Note: the PDK is modified. The flow below ran on IHP SG13G2 with a modified .lib file, in which the cells' delays, pin capacitances and power were randomly rescaled. The results are therefore not those of the original IHP SG13G2. The other PDK files (.lef, .gds, wire RC) are unchanged.

`config.mk`:
```
export PLATFORM = ihp-sg13g2
export DESIGN_NAME = video_mode_detect
export DESIGN_NICKNAME = d
export VERILOG_FILES = /design/src/rtl/video_mode_pkg.sv /design/src/rtl/sync_period_meter.sv /design/src/rtl/video_mode_detect.sv
export SDC_FILE = /design/constraint.sdc
export NUM_CORES = 1
export LEC_CHECK = 0
export BUFFER_PORTS_ARGS = -buffer_cell sg13g2_buf_4
export CAP_MARGIN = 20
export CORE_UTILIZATION = 55
export DETAILED_ROUTE_END_ITERATION = 10
export GPL_TIMING_DRIVEN = 1
export HOLD_SLACK_MARGIN = 0.02
export LIB_FILES = /design/modified/sg13g2_stdcell_typ_1p20V_25C.lib
export PLACE_DENSITY = 0.85
export REMOVE_ABC_BUFFERS = 1
export SLEW_MARGIN = 15
export SYNTH_ARGS = -nofsm -noshare
export SYNTH_HDL_FRONTEND = slang
export SYNTH_SLANG_ARGS = --single-unit
```
`constraint.sdc`:
```
create_clock -name clk -period 3 [get_ports clk]
set_clock_uncertainty 0.1 [all_clocks]
set_input_delay 0.9 -clock clk [delete_from_list [all_inputs] [get_ports clk]]
set_output_delay 0.9 -clock clk [all_outputs]
set_load 0.005 [all_outputs]
```
`src/rtl/video_mode_pkg.sv`:
```
// Shared FSM state, mode class type and default constants for the video mode detector.
package video_mode_pkg;

   typedef enum logic [1:0] {
      SEARCH = 2'd0,
      VERIFY = 2'd1,
      LOCKED = 2'd2
   } state_t;

   typedef struct packed {
      logic rate_60;
      logic pass;
   } mode_t;

   localparam int DEF_CNT_W          = 22;
   localparam int DEF_LINE_W         = 11;
   localparam int DEF_SPLIT_PERIOD   = 1325893;
   localparam int DEF_MIN_PERIOD     = 742500;
   localparam int DEF_TIMEOUT_PERIOD = 2970000;
   localparam int DEF_VGA_LINES      = 400;
   localparam int DEF_LOCK_FRAMES    = 4;

endpackage

```
`src/rtl/sync_period_meter.sv`:
```
// Sync edge detector and frame meter: clk cycles and hsync edges per accepted vsync period.
// frame_vld/timeout are registered one clk after the registered sync edge; free-running, no backpressure.
module sync_period_meter
   import video_mode_pkg::*;
#(
   parameter int CNT_W          = DEF_CNT_W,
   parameter int LINE_W         = DEF_LINE_W,
   parameter int MIN_PERIOD     = DEF_MIN_PERIOD,
   parameter int TIMEOUT_PERIOD = DEF_TIMEOUT_PERIOD
) (
   input  logic              clk,
   input  logic              reset,
   input  logic              hsync,
   input  logic              vsync,
   output logic              frame_vld,
   output logic [CNT_W-1:0]  frame_period,
   output logic [LINE_W-1:0] frame_lines,
   output logic              timeout
);

   logic              hs_q, hs_prev, vs_q, vs_prev;
   logic [CNT_W-1:0]  period_cnt;
   logic [LINE_W-1:0] line_cnt;
   logic              hs_rise, vs_rise, accept;

   assign hs_rise = hs_q & ~hs_prev;
   assign vs_rise = vs_q & ~vs_prev;
   assign accept  = vs_rise && (period_cnt >= CNT_W'(MIN_PERIOD));

   always_ff @(posedge clk) begin
      if (reset) begin
         hs_q         <= 1'b0;
         hs_prev      <= 1'b0;
         vs_q         <= 1'b0;
         vs_prev      <= 1'b0;
         period_cnt   <= '0;
         line_cnt     <= '0;
         frame_vld    <= 1'b0;
         frame_period <= '0;
         frame_lines  <= '0;
         timeout      <= 1'b0;
      end else begin
         hs_q      <= hsync;
         hs_prev   <= hs_q;
         vs_q      <= vsync;
         vs_prev   <= vs_q;
         frame_vld <= accept;
         // Fires once per loss: the counter only passes this value on its way to saturation.
         timeout   <= ~accept && (period_cnt == CNT_W'(TIMEOUT_PERIOD));
         if (accept) begin
            frame_period <= period_cnt;
            frame_lines  <= line_cnt;
            period_cnt   <= CNT_W'(1);
            line_cnt     <= '0;
         end else begin
            if (period_cnt != '1)
               period_cnt <= period_cnt + CNT_W'(1);
            if (hs_rise && (line_cnt != '1))
               line_cnt <= line_cnt + LINE_W'(1);
         end
      end
   end

endmodule

```
`src/rtl/video_mode_detect.sv`:
```
// Classifies incoming video timing as 50/60 Hz and VGA/passthrough, committing a mode after repeated agreement.
// Outputs update two clk edges after vsync is first sampled high; no backpressure.
module video_mode_detect
   import video_mode_pkg::*;
#(
   parameter int CNT_W          = DEF_CNT_W,
   parameter int LINE_W         = DEF_LINE_W,
   parameter int SPLIT_PERIOD   = DEF_SPLIT_PERIOD,
   parameter int MIN_PERIOD     = DEF_MIN_PERIOD,
   parameter int TIMEOUT_PERIOD = DEF_TIMEOUT_PERIOD,
   parameter int VGA_LINES      = DEF_VGA_LINES,
   parameter int LOCK_FRAMES    = DEF_LOCK_FRAMES
) (
   input  logic              clk,
   input  logic              reset,
   input  logic              i_hsync,
   input  logic              i_vsync,
   output logic              o_rate_60,
   output logic              o_passthrough,
   output logic              o_locked,
   output logic              o_mode_change,
   output logic [CNT_W-1:0]  o_frame_period,
   output logic [LINE_W-1:0] o_line_count
);

   localparam int MW = $clog2(LOCK_FRAMES + 1);

   logic              frame_vld, timeout;
   logic [CNT_W-1:0]  frame_period;
   logic [LINE_W-1:0] frame_lines;
   state_t            state_q, state_d;
   mode_t             cls, mode_q, cand_q, cand_d;
   logic [MW-1:0]     match_q, match_d, mis_q, mis_d;
   logic              commit, lock_d;

   sync_period_meter #(
      .CNT_W          (CNT_W),
      .LINE_W         (LINE_W),
      .MIN_PERIOD     (MIN_PERIOD),
      .TIMEOUT_PERIOD (TIMEOUT_PERIOD)
   ) u_meter (
      .clk          (clk),
      .reset        (reset),
      .hsync        (i_hsync),
      .vsync        (i_vsync),
      .frame_vld    (frame_vld),
      .frame_period (frame_period),
      .frame_lines  (frame_lines),
      .timeout      (timeout)
   );

   assign cls           = {frame_period < CNT_W'(SPLIT_PERIOD), frame_lines > LINE_W'(VGA_LINES)};
   assign o_rate_60     = mode_q.rate_60;
   assign o_passthrough = mode_q.pass;

   always_ff @(posedge clk) begin
      if (reset)
         state_q <= SEARCH;
      else
         state_q <= state_d;
   end

   always_comb begin
      state_d = state_q;
      if (timeout)
         state_d = SEARCH;
      else if (frame_vld) begin
         if (state_q == SEARCH)
            state_d = VERIFY;
         else if (commit)
            state_d = LOCKED;
      end
   end

   always_comb begin
      cand_d  = cand_q;
      match_d = match_q;
      mis_d   = mis_q;
      commit  = 1'b0;
      lock_d  = o_locked;
      if (timeout) begin
         match_d = '0;
         mis_d   = '0;
         lock_d  = 1'b0;
      end else if (frame_vld) begin
         case (state_q)
            SEARCH: match_d = '0;
            VERIFY: begin
               match_d = (cls == cand_q) ? match_q + MW'(1) : MW'(1);
               cand_d  = cls;
               if (match_d == MW'(LOCK_FRAMES)) begin
                  commit  = 1'b1;
                  lock_d  = 1'b1;
                  match_d = '0;
                  mis_d   = '0;
               end
            end
            LOCKED: begin
               // A single agreeing frame forgives any partial run of disagreeing ones.
               if (cls == mode_q)
                  mis_d = '0;
               else begin
                  mis_d  = (cls == cand_q) ? mis_q + MW'(1) : MW'(1);
                  cand_d = cls;
                  if (mis_d == MW'(LOCK_FRAMES)) begin
                     commit = 1'b1;
                     mis_d  = '0;
                  end
               end
            end
            default: ;
         endcase
      end
   end

   always_ff @(posedge clk) begin
      if (reset) begin
         mode_q         <= '0;
         cand_q         <= '0;
         match_q        <= '0;
         mis_q          <= '0;
         o_locked       <= 1'b0;
         o_mode_change  <= 1'b0;
         o_frame_period <= '0;
         o_line_count   <= '0;
      end else begin
         cand_q        <= cand_d;
         match_q       <= match_d;
         mis_q         <= mis_d;
         o_locked      <= lock_d;
         o_mode_change <= commit && (cand_d != mode_q);
         if (commit)
            mode_q <= cand_d;
         if (frame_vld) begin
            o_frame_period <= frame_period;
            o_line_count   <= frame_lines;
         end
      end
   end

endmodule

```
`ihp-sg13g2_excerpts/config.mk`:
```
# Excerpt of ihp-sg13g2/config.mk
# A value set with ?= is a default, which the design's own settings replace.
export DONT_USE_CELLS += \
sg13g2_lgcp_1 \
sg13g2_sighold \
sg13g2_slgcp_1 \
sg13g2_dfrbp_2
export CORE_MARGIN ?= 17.5
export PLACE_DENSITY ?= 0.65
export MIN_ROUTING_LAYER    ?= Metal2
export MAX_ROUTING_LAYER    ?= Metal5
```
`ihp-sg13g2_excerpts/tech.lef`:
```
# Excerpt of ihp-sg13g2/lef/sg13g2_tech.lef
LAYER Metal2
  TYPE ROUTING ;
  DIRECTION VERTICAL ;
  PITCH 0.48 ;
  WIDTH 0.20 ;
END Metal2
LAYER Metal3
  TYPE ROUTING ;
  DIRECTION HORIZONTAL ;
  PITCH 0.42 ;
  WIDTH 0.20 ;
END Metal3
LAYER Metal4
  TYPE ROUTING ;
  DIRECTION VERTICAL ;
  PITCH 0.48 ;
  WIDTH 0.20 ;
END Metal4
LAYER Metal5
  TYPE ROUTING ;
  DIRECTION HORIZONTAL ;
  PITCH 0.42 ;
  WIDTH 0.20 ;
END Metal5
# Excerpt of ihp-sg13g2/lef/sg13g2_stdcell.lef
SITE CoreSite
  CLASS CORE ;
  SIZE 0.48 BY 3.78 ;
END CoreSite
```
`ihp-sg13g2_excerpts/setRC.tcl`:
```
# Excerpt of ihp-sg13g2/setRC.tcl
# kohm/um and pF/um, for estimates until the routed wires are extracted.
set_layer_rc -layer Metal2 -resistance 2.53519E-03 -capacitance 1.69121E-04
set_layer_rc -layer Metal3 -resistance 1.54329E-03 -capacitance 1.82832E-04
set_layer_rc -layer Metal4 -resistance 6.31424E-04 -capacitance 1.66454E-04
set_layer_rc -layer Metal5 -resistance 6.84051E-04 -capacitance 8.57431E-05
set_wire_rc -signal -resistance 2.07259E-03 -capacitance 1.73072E-04
set_wire_rc -clock -resistance 2.48603E-03 -capacitance 1.44812E-04
```
`ihp-sg13g2_excerpts/modified/cells.lib`:
```
/* modified .lib: these are not the original PDK's values */
/* An excerpt, not the whole library; the values are the modified ones that the flow read. It holds,
   for a selection of cell families, the type with the most total area after synthesis. It also
   covers part of the worst setup path after synthesis. Some of that path's arcs have their delay
   table, with only the index points near the path's slews and loads. Of an arc's conditions, only
   those that set its delay on the path are kept. Further tables are examples, with their first few
   index points only. Other cells, attributes and tables are omitted. */
/* /design/modified/sg13g2_stdcell_typ_1p20V_25C.lib (modified) */
library (sg13g2_stdcell_typ_1p20V_25C) {
  delay_model : table_lookup;
  capacitive_load_unit (1,pf);
  leakage_power_unit : "1pW";
  time_unit : "1ns";
  voltage_unit : "1V";
  input_threshold_pct_fall : 50;
  input_threshold_pct_rise : 50;
  nom_voltage : 1.2;
  output_threshold_pct_fall : 50;
  output_threshold_pct_rise : 50;
  slew_lower_threshold_pct_fall : 20;
  slew_lower_threshold_pct_rise : 20;
  slew_upper_threshold_pct_fall : 80;
  slew_upper_threshold_pct_rise : 80;
  power_lut_template (POWER_7x7ds1) {
    variable_1 : input_transition_time;
    variable_2 : total_output_net_capacitance;
  }
  lu_table_template (TIMING_DELAY_7x7ds1) {
    variable_1 : input_net_transition;
    variable_2 : total_output_net_capacitance;
  }
  power_lut_template (passive_POWER_7x1ds1) {
    variable_1 : input_transition_time;
  }
  cell (sg13g2_a21oi_1) {
    area : 9.072;
    cell_leakage_power : 171.716;
    pin (Y) {
      direction : "output";
      function : "!((A1*A2)+B1)";
      max_capacitance : 0.3;
      internal_power () {
        related_pin : "B1";
        rise_power (POWER_7x7ds1) {
          index_1 ("0.0186, 0.0966");
          index_2 ("0.001, 0.0234, 0.039");
          values ( \
            "0.00313079, 0.00375545, 0.00369782", \
            "0.0030478, 0.00340801, 0.00347507" \
          );
        }
      }
    }
    pin (A1) {
      direction : "input";
      capacitance : 0.00244128;
      rise_capacitance : 0.0024186;
      fall_capacitance : 0.00246396;
    }
    pin (A2) {
      direction : "input";
      capacitance : 0.00247009;
      rise_capacitance : 0.00250761;
      fall_capacitance : 0.00243256;
    }
    pin (B1) {
      direction : "input";
      capacitance : 0.00233141;
      rise_capacitance : 0.00238853;
      fall_capacitance : 0.00227431;
    }
  }
  cell (sg13g2_a221oi_1) {
    area : 14.5152;
    pin (Y) {
      direction : "output";
      function : "!((A1*A2)+(B1*B2)+C1)";
      max_capacitance : 0.3;
      timing () {
        related_pin : "A1";
        timing_sense : negative_unate;
        timing_type : combinational;
        when : "(A2 * B1 * !B2 * !C1)";
        cell_rise (TIMING_DELAY_7x7ds1) {
          index_1 ("0.0186, 0.0966");
          index_2 ("0.001, 0.0234");
          values ( \
            "0.0939752, 0.270468", \
            "0.118921, 0.297264" \
          );
        }
      }
    }
    pin (A1) {
      direction : "input";
      capacitance : 0.00240291;
      rise_capacitance : 0.00238241;
      fall_capacitance : 0.0024234;
    }
    pin (A2) {
      direction : "input";
      capacitance : 0.002432;
      rise_capacitance : 0.00247112;
      fall_capacitance : 0.00239289;
    }
    pin (B1) {
      direction : "input";
      capacitance : 0.00236887;
      rise_capacitance : 0.00236213;
      fall_capacitance : 0.00237561;
    }
    pin (B2) {
      direction : "input";
      capacitance : 0.00244668;
      rise_capacitance : 0.00249905;
      fall_capacitance : 0.00239431;
    }
    pin (C1) {
      direction : "input";
      capacitance : 0.00231328;
      rise_capacitance : 0.00237603;
      fall_capacitance : 0.00225053;
    }
  }
  cell (sg13g2_and4_1) {
    area : 14.5152;
    cell_leakage_power : 232.421;
    pin (X) {
      direction : "output";
      function : "(A*B*C*D)";
      max_capacitance : 0.3;
      timing () {
        related_pin : "A";
        timing_sense : positive_unate;
        timing_type : combinational;
        cell_rise (TIMING_DELAY_7x7ds1) {
          index_1 ("0.0186, 0.0966");
          index_2 ("0.001, 0.0234, 0.039");
          values ( \
            "0.134264, 0.232047, 0.285817", \
            "0.169755, 0.268347, 0.322022" \
          );
        }
      }
    }
    pin (A) {
      direction : "input";
      capacitance : 0.00260675;
      rise_capacitance : 0.00259204;
      fall_capacitance : 0.00262145;
    }
    pin (B) {
      direction : "input";
      capacitance : 0.00274537;
      rise_capacitance : 0.00278329;
      fall_capacitance : 0.00270744;
    }
    pin (C) {
      direction : "input";
      capacitance : 0.00274031;
      rise_capacitance : 0.00278847;
      fall_capacitance : 0.00269215;
    }
    pin (D) {
      direction : "input";
      capacitance : 0.00274907;
      rise_capacitance : 0.00280761;
      fall_capacitance : 0.00269051;
    }
  }
  cell (sg13g2_buf_1) {
    area : 7.2576;
    cell_leakage_power : 134.587;
    pin (X) {
      direction : "output";
      function : "A";
      max_capacitance : 0.3;
    }
    pin (A) {
      direction : "input";
      capacitance : 0.00215022;
      rise_capacitance : 0.00217809;
      fall_capacitance : 0.00212235;
    }
  }
  cell (sg13g2_buf_4) {
    area : 14.5152;
    pin (X) {
      direction : "output";
      function : "A";
      max_capacitance : 1.2;
      timing () {
        related_pin : "A";
        timing_sense : positive_unate;
        timing_type : combinational;
        cell_fall (TIMING_DELAY_7x7ds1) {
          index_1 ("0.0186, 0.0966, 0.174");
          index_2 ("0.001, 0.0936");
          values ( \
            "0.0586979, 0.119047", \
            "0.0938544, 0.155152", \
            "0.117053, 0.180312" \
          );
        }
      }
    }
    pin (A) {
      direction : "input";
      capacitance : 0.00351704;
      rise_capacitance : 0.00366624;
      fall_capacitance : 0.00336785;
    }
  }
  cell (sg13g2_dfrbpq_1) {
    area : 48.9888;
    cell_leakage_power : 755.564;
    pin (Q) {
      direction : "output";
      function : "IQ";
      max_capacitance : 0.3;
      timing () {
        related_pin : "CLK";
        timing_sense : non_unate;
        timing_type : rising_edge;
        cell_fall (TIMING_DELAY_7x7ds1) {
          index_1 ("0.0186, 0.0966");
          index_2 ("0.001, 0.0234, 0.039");
          values ( \
            "0.219085, 0.296948, 0.346098", \
            "0.272489, 0.350531, 0.399876" \
          );
        }
      }
    }
    pin (CLK) {
      direction : "input";
      capacitance : 0.00279738;
      rise_capacitance : 0.00299904;
      fall_capacitance : 0.0025621;
      internal_power () {
        rise_power (passive_POWER_7x1ds1) {
          index_1 ("0.0186, 0.0966, 0.174");
          values ( \
            "0.0130352, 0.0125794, 0.0126105" \
          );
        }
      }
    }
    pin (D) {
      direction : "input";
      capacitance : 0.00143382;
      rise_capacitance : 0.00142363;
      fall_capacitance : 0.00144402;
    }
    pin (RESET_B) {
      direction : "input";
      capacitance : 0.00513753;
      rise_capacitance : 0.00514756;
      fall_capacitance : 0.00512916;
    }
    ff (IQ,IQN) {
      clear : "RESET_B'";
      clocked_on : "CLK";
      next_state : "D";
    }
  }
  cell (sg13g2_inv_1) {
    area : 5.4432;
    cell_leakage_power : 103.325;
    pin (Y) {
      direction : "output";
      function : "!(A)";
      max_capacitance : 0.3;
      timing () {
        related_pin : "A";
        timing_sense : negative_unate;
        timing_type : combinational;
        cell_rise (TIMING_DELAY_7x7ds1) {
          index_1 ("0.0186, 0.0966");
          index_2 ("0.001, 0.0234, 0.039");
          values ( \
            "0.0236494, 0.0976314, 0.147358", \
            "0.0458084, 0.146486, 0.198193" \
          );
        }
      }
    }
    pin (A) {
      direction : "input";
      capacitance : 0.00272408;
      rise_capacitance : 0.00277324;
      fall_capacitance : 0.00267492;
    }
  }
  cell (sg13g2_mux2_1) {
    area : 18.144;
    cell_leakage_power : 598.604;
    pin (X) {
      direction : "output";
      function : "(!S*A0)+(S*A1)";
      max_capacitance : 0.3;
      timing () {
        related_pin : "A0";
        timing_sense : positive_unate;
        timing_type : combinational;
        cell_rise (TIMING_DELAY_7x7ds1) {
          index_1 ("0.0186, 0.0966");
          index_2 ("0.001, 0.0234, 0.039");
          values ( \
            "0.0878716, 0.166418, 0.21579", \
            "0.127371, 0.206288, 0.255768" \
          );
        }
      }
    }
    pin (A0) {
      direction : "input";
      capacitance : 0.00230786;
      rise_capacitance : 0.0023431;
      fall_capacitance : 0.00227261;
    }
    pin (A1) {
      direction : "input";
      capacitance : 0.00239423;
      rise_capacitance : 0.00242933;
      fall_capacitance : 0.00235913;
    }
    pin (S) {
      direction : "input";
      capacitance : 0.00419176;
      rise_capacitance : 0.00423017;
      fall_capacitance : 0.00415334;
    }
  }
  cell (sg13g2_nand2_1) {
    area : 7.2576;
    cell_leakage_power : 102.369;
    pin (Y) {
      direction : "output";
      function : "!(A*B)";
      max_capacitance : 0.3;
      internal_power () {
        related_pin : "B";
        rise_power (POWER_7x7ds1) {
          index_1 ("0.0186, 0.0966, 0.174");
          index_2 ("0.001, 0.0234, 0.039");
          values ( \
            "0.00203324, 0.00218702, 0.0021613", \
            "0.00187423, 0.00204513, 0.00205055", \
            "0.00199549, 0.00198085, 0.00201953" \
          );
        }
      }
    }
    pin (A) {
      direction : "input";
      capacitance : 0.00297251;
      rise_capacitance : 0.00301547;
      fall_capacitance : 0.00292955;
    }
    pin (B) {
      direction : "input";
      capacitance : 0.00306746;
      rise_capacitance : 0.00318891;
      fall_capacitance : 0.00294601;
    }
  }
  cell (sg13g2_nand4_1) {
    area : 10.8864;
    pin (Y) {
      direction : "output";
      function : "!(A*B*C*D)";
      max_capacitance : 0.3;
      timing () {
        related_pin : "D";
        timing_sense : negative_unate;
        timing_type : combinational;
        cell_fall (TIMING_DELAY_7x7ds1) {
          index_1 ("0.0186, 0.0966, 0.174, 0.3294");
          index_2 ("0.001, 0.0234");
          values ( \
            "0.0829563, 0.26089", \
            "0.108794, 0.289985", \
            "0.1265, 0.313436", \
            "0.15249, 0.354015" \
          );
        }
      }
    }
    pin (A) {
      direction : "input";
      capacitance : 0.00295716;
      rise_capacitance : 0.00298954;
      fall_capacitance : 0.00292477;
    }
    pin (B) {
      direction : "input";
      capacitance : 0.00310065;
      rise_capacitance : 0.00320019;
      fall_capacitance : 0.0030011;
    }
    pin (C) {
      direction : "input";
      capacitance : 0.00311994;
      rise_capacitance : 0.00323257;
      fall_capacitance : 0.00300731;
    }
    pin (D) {
      direction : "input";
      capacitance : 0.00308932;
      rise_capacitance : 0.00321491;
      fall_capacitance : 0.00296374;
    }
  }
  cell (sg13g2_nor2_1) {
    area : 7.2576;
    cell_leakage_power : 99.5082;
    pin (Y) {
      direction : "output";
      function : "!(A+B)";
      max_capacitance : 0.3;
    }
    pin (A) {
      direction : "input";
      capacitance : 0.00294946;
      rise_capacitance : 0.00292181;
      fall_capacitance : 0.0029771;
    }
    pin (B) {
      direction : "input";
      capacitance : 0.00283149;
      rise_capacitance : 0.00290299;
      fall_capacitance : 0.00275998;
    }
  }
  cell (sg13g2_nor2b_1) {
    area : 9.072;
    pin (Y) {
      direction : "output";
      function : "!(A+!B_N)";
      max_capacitance : 0.3;
      timing () {
        related_pin : "B_N";
        timing_sense : positive_unate;
        timing_type : combinational;
        cell_rise (TIMING_DELAY_7x7ds1) {
          index_1 ("0.0186, 0.0966, 0.174");
          index_2 ("0.001, 0.0234, 0.039");
          values ( \
            "0.0927389, 0.262127, 0.377962", \
            "0.136003, 0.305711, 0.421902", \
            "0.163816, 0.333757, 0.449906" \
          );
        }
      }
    }
    pin (A) {
      direction : "input";
      capacitance : 0.00283578;
      rise_capacitance : 0.00290746;
      fall_capacitance : 0.00276409;
    }
    pin (B_N) {
      direction : "input";
      capacitance : 0.00219795;
      rise_capacitance : 0.00222725;
      fall_capacitance : 0.00216867;
    }
  }
  cell (sg13g2_o21ai_1) {
    area : 9.072;
    cell_leakage_power : 234.284;
    pin (Y) {
      direction : "output";
      function : "!((A1+A2)*B1)";
      max_capacitance : 0.3;
      timing () {
        related_pin : "A1";
        timing_sense : negative_unate;
        timing_type : combinational;
        cell_fall (TIMING_DELAY_7x7ds1) {
          index_1 ("0.0186, 0.0966, 0.174");
          index_2 ("0.001, 0.0234");
          values ( \
            "0.0732215, 0.223387", \
            "0.115675, 0.278957", \
            "0.14202, 0.325951" \
          );
        }
      }
    }
    pin (A1) {
      direction : "input";
      capacitance : 0.00330412;
      rise_capacitance : 0.0033949;
      fall_capacitance : 0.00321334;
    }
    pin (A2) {
      direction : "input";
      capacitance : 0.00327379;
      rise_capacitance : 0.00345699;
      fall_capacitance : 0.00309059;
    }
    pin (B1) {
      direction : "input";
      capacitance : 0.00314544;
      rise_capacitance : 0.00323363;
      fall_capacitance : 0.00305725;
    }
  }
  cell (sg13g2_or2_1) {
    area : 9.072;
    cell_leakage_power : 252.769;
    pin (X) {
      direction : "output";
      function : "(A+B)";
      max_capacitance : 0.3;
    }
    pin (A) {
      direction : "input";
      capacitance : 0.00251812;
      rise_capacitance : 0.00250849;
      fall_capacitance : 0.00252775;
    }
    pin (B) {
      direction : "input";
      capacitance : 0.00234306;
      rise_capacitance : 0.00239594;
      fall_capacitance : 0.00229018;
    }
  }
  cell (sg13g2_or4_1) {
    area : 14.5152;
    pin (X) {
      direction : "output";
      function : "(A+B+C+D)";
      max_capacitance : 0.3;
      timing () {
        related_pin : "A";
        timing_sense : positive_unate;
        timing_type : combinational;
        cell_fall (TIMING_DELAY_7x7ds1) {
          index_1 ("0.0186, 0.0966, 0.174");
          index_2 ("0.001, 0.0234, 0.039");
          values ( \
            "0.175145, 0.256894, 0.295494", \
            "0.199759, 0.281489, 0.320764", \
            "0.217515, 0.299833, 0.338777" \
          );
        }
      }
    }
    pin (A) {
      direction : "input";
      capacitance : 0.00263961;
      rise_capacitance : 0.00265304;
      fall_capacitance : 0.00262617;
    }
    pin (B) {
      direction : "input";
      capacitance : 0.00254709;
      rise_capacitance : 0.0025829;
      fall_capacitance : 0.0025113;
    }
    pin (C) {
      direction : "input";
      capacitance : 0.00251368;
      rise_capacitance : 0.00256568;
      fall_capacitance : 0.00246169;
    }
    pin (D) {
      direction : "input";
      capacitance : 0.00242994;
      rise_capacitance : 0.0025363;
      fall_capacitance : 0.00232357;
    }
  }
  cell (sg13g2_tiehi) {
    area : 7.2576;
    cell_leakage_power : 99.293;
    pin (L_HI) {
      direction : "output";
      function : "1";
    }
  }
  cell (sg13g2_xnor2_1) {
    area : 14.5152;
    pin (Y) {
      direction : "output";
      function : "!(A^B)";
      max_capacitance : 0.3;
      timing () {
        related_pin : "B";
        timing_sense : non_unate;
        timing_type : combinational;
        cell_rise (TIMING_DELAY_7x7ds1) {
          index_1 ("0.0186, 0.0966, 0.174");
          index_2 ("0.001, 0.0234");
          values ( \
            "0.058925, 0.225263", \
            "0.0942989, 0.270279", \
            "0.116484, 0.313121" \
          );
        }
      }
    }
    pin (A) {
      direction : "input";
      capacitance : 0.00624019;
      rise_capacitance : 0.00627703;
      fall_capacitance : 0.00620335;
    }
    pin (B) {
      direction : "input";
      capacitance : 0.00564802;
      rise_capacitance : 0.00567167;
      fall_capacitance : 0.00562438;
    }
  }
  cell (sg13g2_xor2_1) {
    area : 14.5152;
    cell_leakage_power : 293.859;
    pin (X) {
      direction : "output";
      function : "(A^B)";
      max_capacitance : 0.3;
    }
    pin (A) {
      direction : "input";
      capacitance : 0.00637725;
      rise_capacitance : 0.00645315;
      fall_capacitance : 0.00630134;
    }
    pin (B) {
      direction : "input";
      capacitance : 0.00570053;
      rise_capacitance : 0.00579061;
      fall_capacitance : 0.00561044;
    }
  }
}
```
(results with the modified .lib)
Use of the excerpt's cells after synthesis
instances and area
  cell              count  area of all instances (um^2)
  dfrbpq_1          119    5829.7
  nand2_1           128    929.0
  a21oi_1           90     816.5
  nor2_1            53     384.7
  buf_1             48     348.4
  xor2_1            18     261.3
  xnor2_1           14     203.2
  o21ai_1           19     172.4
  inv_1             21     114.3
  nand4_1           10     108.9
  nor2b_1           10     90.7
  a221oi_1          4      58.1
  and4_1            4      58.1
  or2_1             6      54.4
  or4_1             3      43.5
  mux2_1            1      18.1
  buf_4             1      14.5
  tiehi             1      7.3
  other types (12)  110    1066.7
  total             660    10579.6

Slew, load and delay along the worst setup path after synthesis
No wires, ideal clock.

start of the path
  kind = register -> register
  launch clock arrival = 0.0000 ns

arcs
  cell      timing arc  edge in and out  input slew (ns)  output load (pF)  cell delay (ns)  arrival at the output (ns)
  dfrbpq_1  CLK -> Q    rise -> fall     0.0000           0.0085            0.2324           0.2324
  or4_1     A -> X      fall -> fall     0.0511           0.0024            0.1906           0.4229
  a221oi_1  A1 -> Y     fall -> rise     0.0379           0.0078            0.1542           0.5772
  xnor2_1   B -> Y      rise -> rise     0.1465           0.0112            0.1947           0.7719
  o21ai_1   A1 -> Y     rise -> fall     0.1715           0.0085            0.2024           0.9743
  o21ai_1   A2 -> Y     fall -> rise     0.1337           0.0032            0.1812           1.1555
  nand4_1   D -> Y      rise -> fall     0.1354           0.0034            0.1371           1.2926
  buf_4     A -> X      fall -> fall     0.1007           0.0172            0.1058           1.3985
  o21ai_1   A2 -> Y     fall -> rise     0.0290           0.0022            0.1123           1.5108
  nor2b_1   B_N -> Y    rise -> rise     0.0995           0.0014            0.1403           1.6510

at the end point
  arrival time = 1.6510 ns
  data required time = 2.7196 ns
  slack = 1.0685 ns

(results with the modified .lib)
==> impl_metrics.tcl <==
set metrics [dict create \
    clock.fmax_mhz 384.7 \
    viasPerCell 5.660 \
    instances_no_fill 867 \
    rsz0062_at_grt "false" \
    postCtsHoldBufs 0 \
    min_path_type "flop to flop" \
    place_area_um2 11940 \
    multi_input_area_um2 4266 \
    total_power_mw 4.238 \
    relSlewSlack_pct 84.16 \
    post-dp-hpwl_mm 13.59 \
    critPathMaxFanout 6 \
    grt_use_metal3_pct 12.12 \
    insertion_delay_ps 390 \
    path_clk_slew_ps 30 \
    tap_cells 0 \
    cts_root_buf "buf_4" \
    cts_tree "built" \
    dpl.cell_count 809 \
    wl_per_cell_um 21.22 \
    top_usage_layer "Metal2" \
    cts.path.max_buffers 3 \
    pre_cts_slack_ps 511.2 \
    start_util_pct 56.24 \
    antenna_left 0 \
    io_pins 41 \
    drv_slew 0 \
    drv_fanout 1 \
    tightest_slew_ps 397.1 \
    initialDrtViolationCount 314 \
    final_layout_size_suffix_gt1_share_pct 10.61 \
    cts.htree.levels 5 \
    finalWorstSetupSlack_ps 400.9 \
    end_kind "flop" \
    synth_top_area_share_pct 55.10 \
    ys_seq_area_share_pct 55.10 \
    worst_setup_path_start_kind "flop" \
    drc_errors 0 \
    ys_ff_latch 119 \
    routed_wl_mm 18.40 \
    yosys-top-cells-area "dfrbpq_1 55%, nand2_1 8.8%, a21oi_1 7.7%" \
    cellPowerDensity_nw_per_um2 329.8 \
    status "finished, violations left" \
    cts_buffers 49 \
    syn-cell-area_um2 10580 \
    finalNetCount 864 \
    stdcell_area_um2 12850 \
    fin_tns_setup_ps 0 \
    fin_crit_ps 2599 \
    core_area_um2 18810 \
    cp_data_arrival_time_ps 2700 \
    gp_congestion 0.4738 \
    max_cap_viol_count 0 \
    grt_max_degree 17 \
    required_ps 3100 \
    path_class "flop to flop" \
    regArea_um2 5830 \
    syn_to_final_growth_pct 21.45 \
    rows 36 \
    synthCells 660 \
    die_area_um2 30170 \
    post_cts_resized 0 \
    synth_cell_types 30 \
    ir_worst_vdd_mv 6.130 \
    use_metal4_pct 0.2389 \
    first_pass_iters 5 \
    die_w_um 173.7 \
    synth_top_area_cell "dfrbpq_1" \
    insertedDiodeCount 0 \
    cts_sinks 119 \
    synth.avg_cell_area_um2 16.03 \
    port_buffers 40 \
    setup_viol 0 \
    grt_use_metal2_pct 23.61 \
    violations "max-fanout violations" \
    period_share_pct 86.64 \
    antenna_found_initial 0 \
    cts_setup_buffers 0 \
    fill_cells 870 \
    p_leak_nw 713.5 \
    grt_pass1_vias 5010 \
    globalRouteOverflowTotal 0 \
    grt_usage_pct 8.637 \
    grt_first_pass_wirelength_mm 30.97 \
    yosys_warnings 1 \
    die_h_um 173.7 \
    finalHoldViolations 0 \
    num_vias 4907 \
]
[worst max-delay path: stages, from the launching register on]
cell      delay, ps
dfrbpq_1        260
or4_1           200
a221oi_1        270
xnor2_1         300
o21ai_1         260
o21ai_1         220
nand4_1         340
o21ai_1         260
nor2b_1         190
[cell usage after synthesis, drive strengths merged]
cell type and n:
o21ai 19, a221oi 4, nor2 54, nand2b 42, or4 3, xor2 18, buf 49, nand4 10
nand3b 4, tiehi 1, nand2 128, nor2b 10, nor4 10, or3 1, a21oi 91, and4 4
inv 21, nor3 20, mux2 1, dfrbpq 119, or2 6, and3 3, and2 6, nand3 18
xnor2 14, a22oi 4
[cells in the final DEF, fill, tap and decap left out, types with 6 or more instances in the layout]
master / n
a21oi_1: 90
and2_1: 6
buf_1: 40
buf_4: 73
buf_8: 16
dfrbpq_1: 119
inv_1: 30
nand2_1: 128
nand2b_1: 42
nand3_1: 18
nand4_1: 10
nor2_1: 53
nor2b_1: 10
nor3_1: 19
nor4_1: 10
o21ai_1: 19
or2_1: 6
tiehi: 119
xnor2_1: 14
xor2_1: 18
[metal layers]
layer / up-vias / share of wire [%] / wire length [µm]
Metal5: - / 0.016 / 3
Metal4: 2 / 4.1 / 748
Metal3: 158 / 40 / 7342
Metal2: 2176 / 56 / 10310
Metal1: 2571 / - / -
[stage by stage]
| step | hold WS (ps) | utilization (%) |
|---|---|---|
| after floorplan | 255.4 | - |
| after global placement | 270.5 | 63.49 |
| after detailed placement | 281.6 | 63.49 |
| after CTS | 295.2 | 68.31 |
| after global routing | 304.0 | 68.31 |
| final | 292.9 | 68.31 |
[cells by family (layout without fill, tap and decap cells)]
family / count (synthesis) / count (layout) / synth area share, %
XOR/XNOR: 32 / 32 / 4.390
AND/OR/NAND/NOR: 319 / 319 / 25.31
AO/OA/AOI/OAI: 118 / 118 / 10.44
other: 1 / 119 / 0.06860
flip-flops: 119 / 119 / 55.10
multiplexers: 1 / 1 / 0.1715
buffers and inverters: 70 / 159 / 4.510
[worst paths after layout]
path,startpoint,end,slack (ps),cells after the start
hold / removal,o_frame_period[14],o_frame_period[14],290,2
setup reg to reg,u_meter.frame_lines[1],state_q[1],400,8
hold reg to reg,o_frame_period[14],o_frame_period[14],290,2
setup / recovery,u_meter.frame_lines[1],state_q[1],400,8
[power breakdown]
group | switching, mW | internal [mW]
registers | 0.00562 | 2.54
logic | 0.0363 | 0.0143
clock network | 0.477 | 1.16
total | 0.519 | 3.72
[sequential cells by signal (all words and copies together) (netlist names), 2 cells and up]
signal and flops:
u_meter.line_cnt 11, mis_q 3, u_meter.frame_period 22, o_line_count 11
match_q 3, u_meter.period_cnt 22, cand_q 2, o_frame_period 22
u_meter.frame_lines 11, state_q 2
[final cells by class]
class,count,share of cell area (%)
flip-flops and latches,119,45.37
clock buffers,49,6.665
repair buffers,80,6.778
multi-input cells,470,33.20
clock inverters,9,0.3812
inverters,21,0.8896
tie cells,119,6.721
Power figures use the tool's default switching activity.
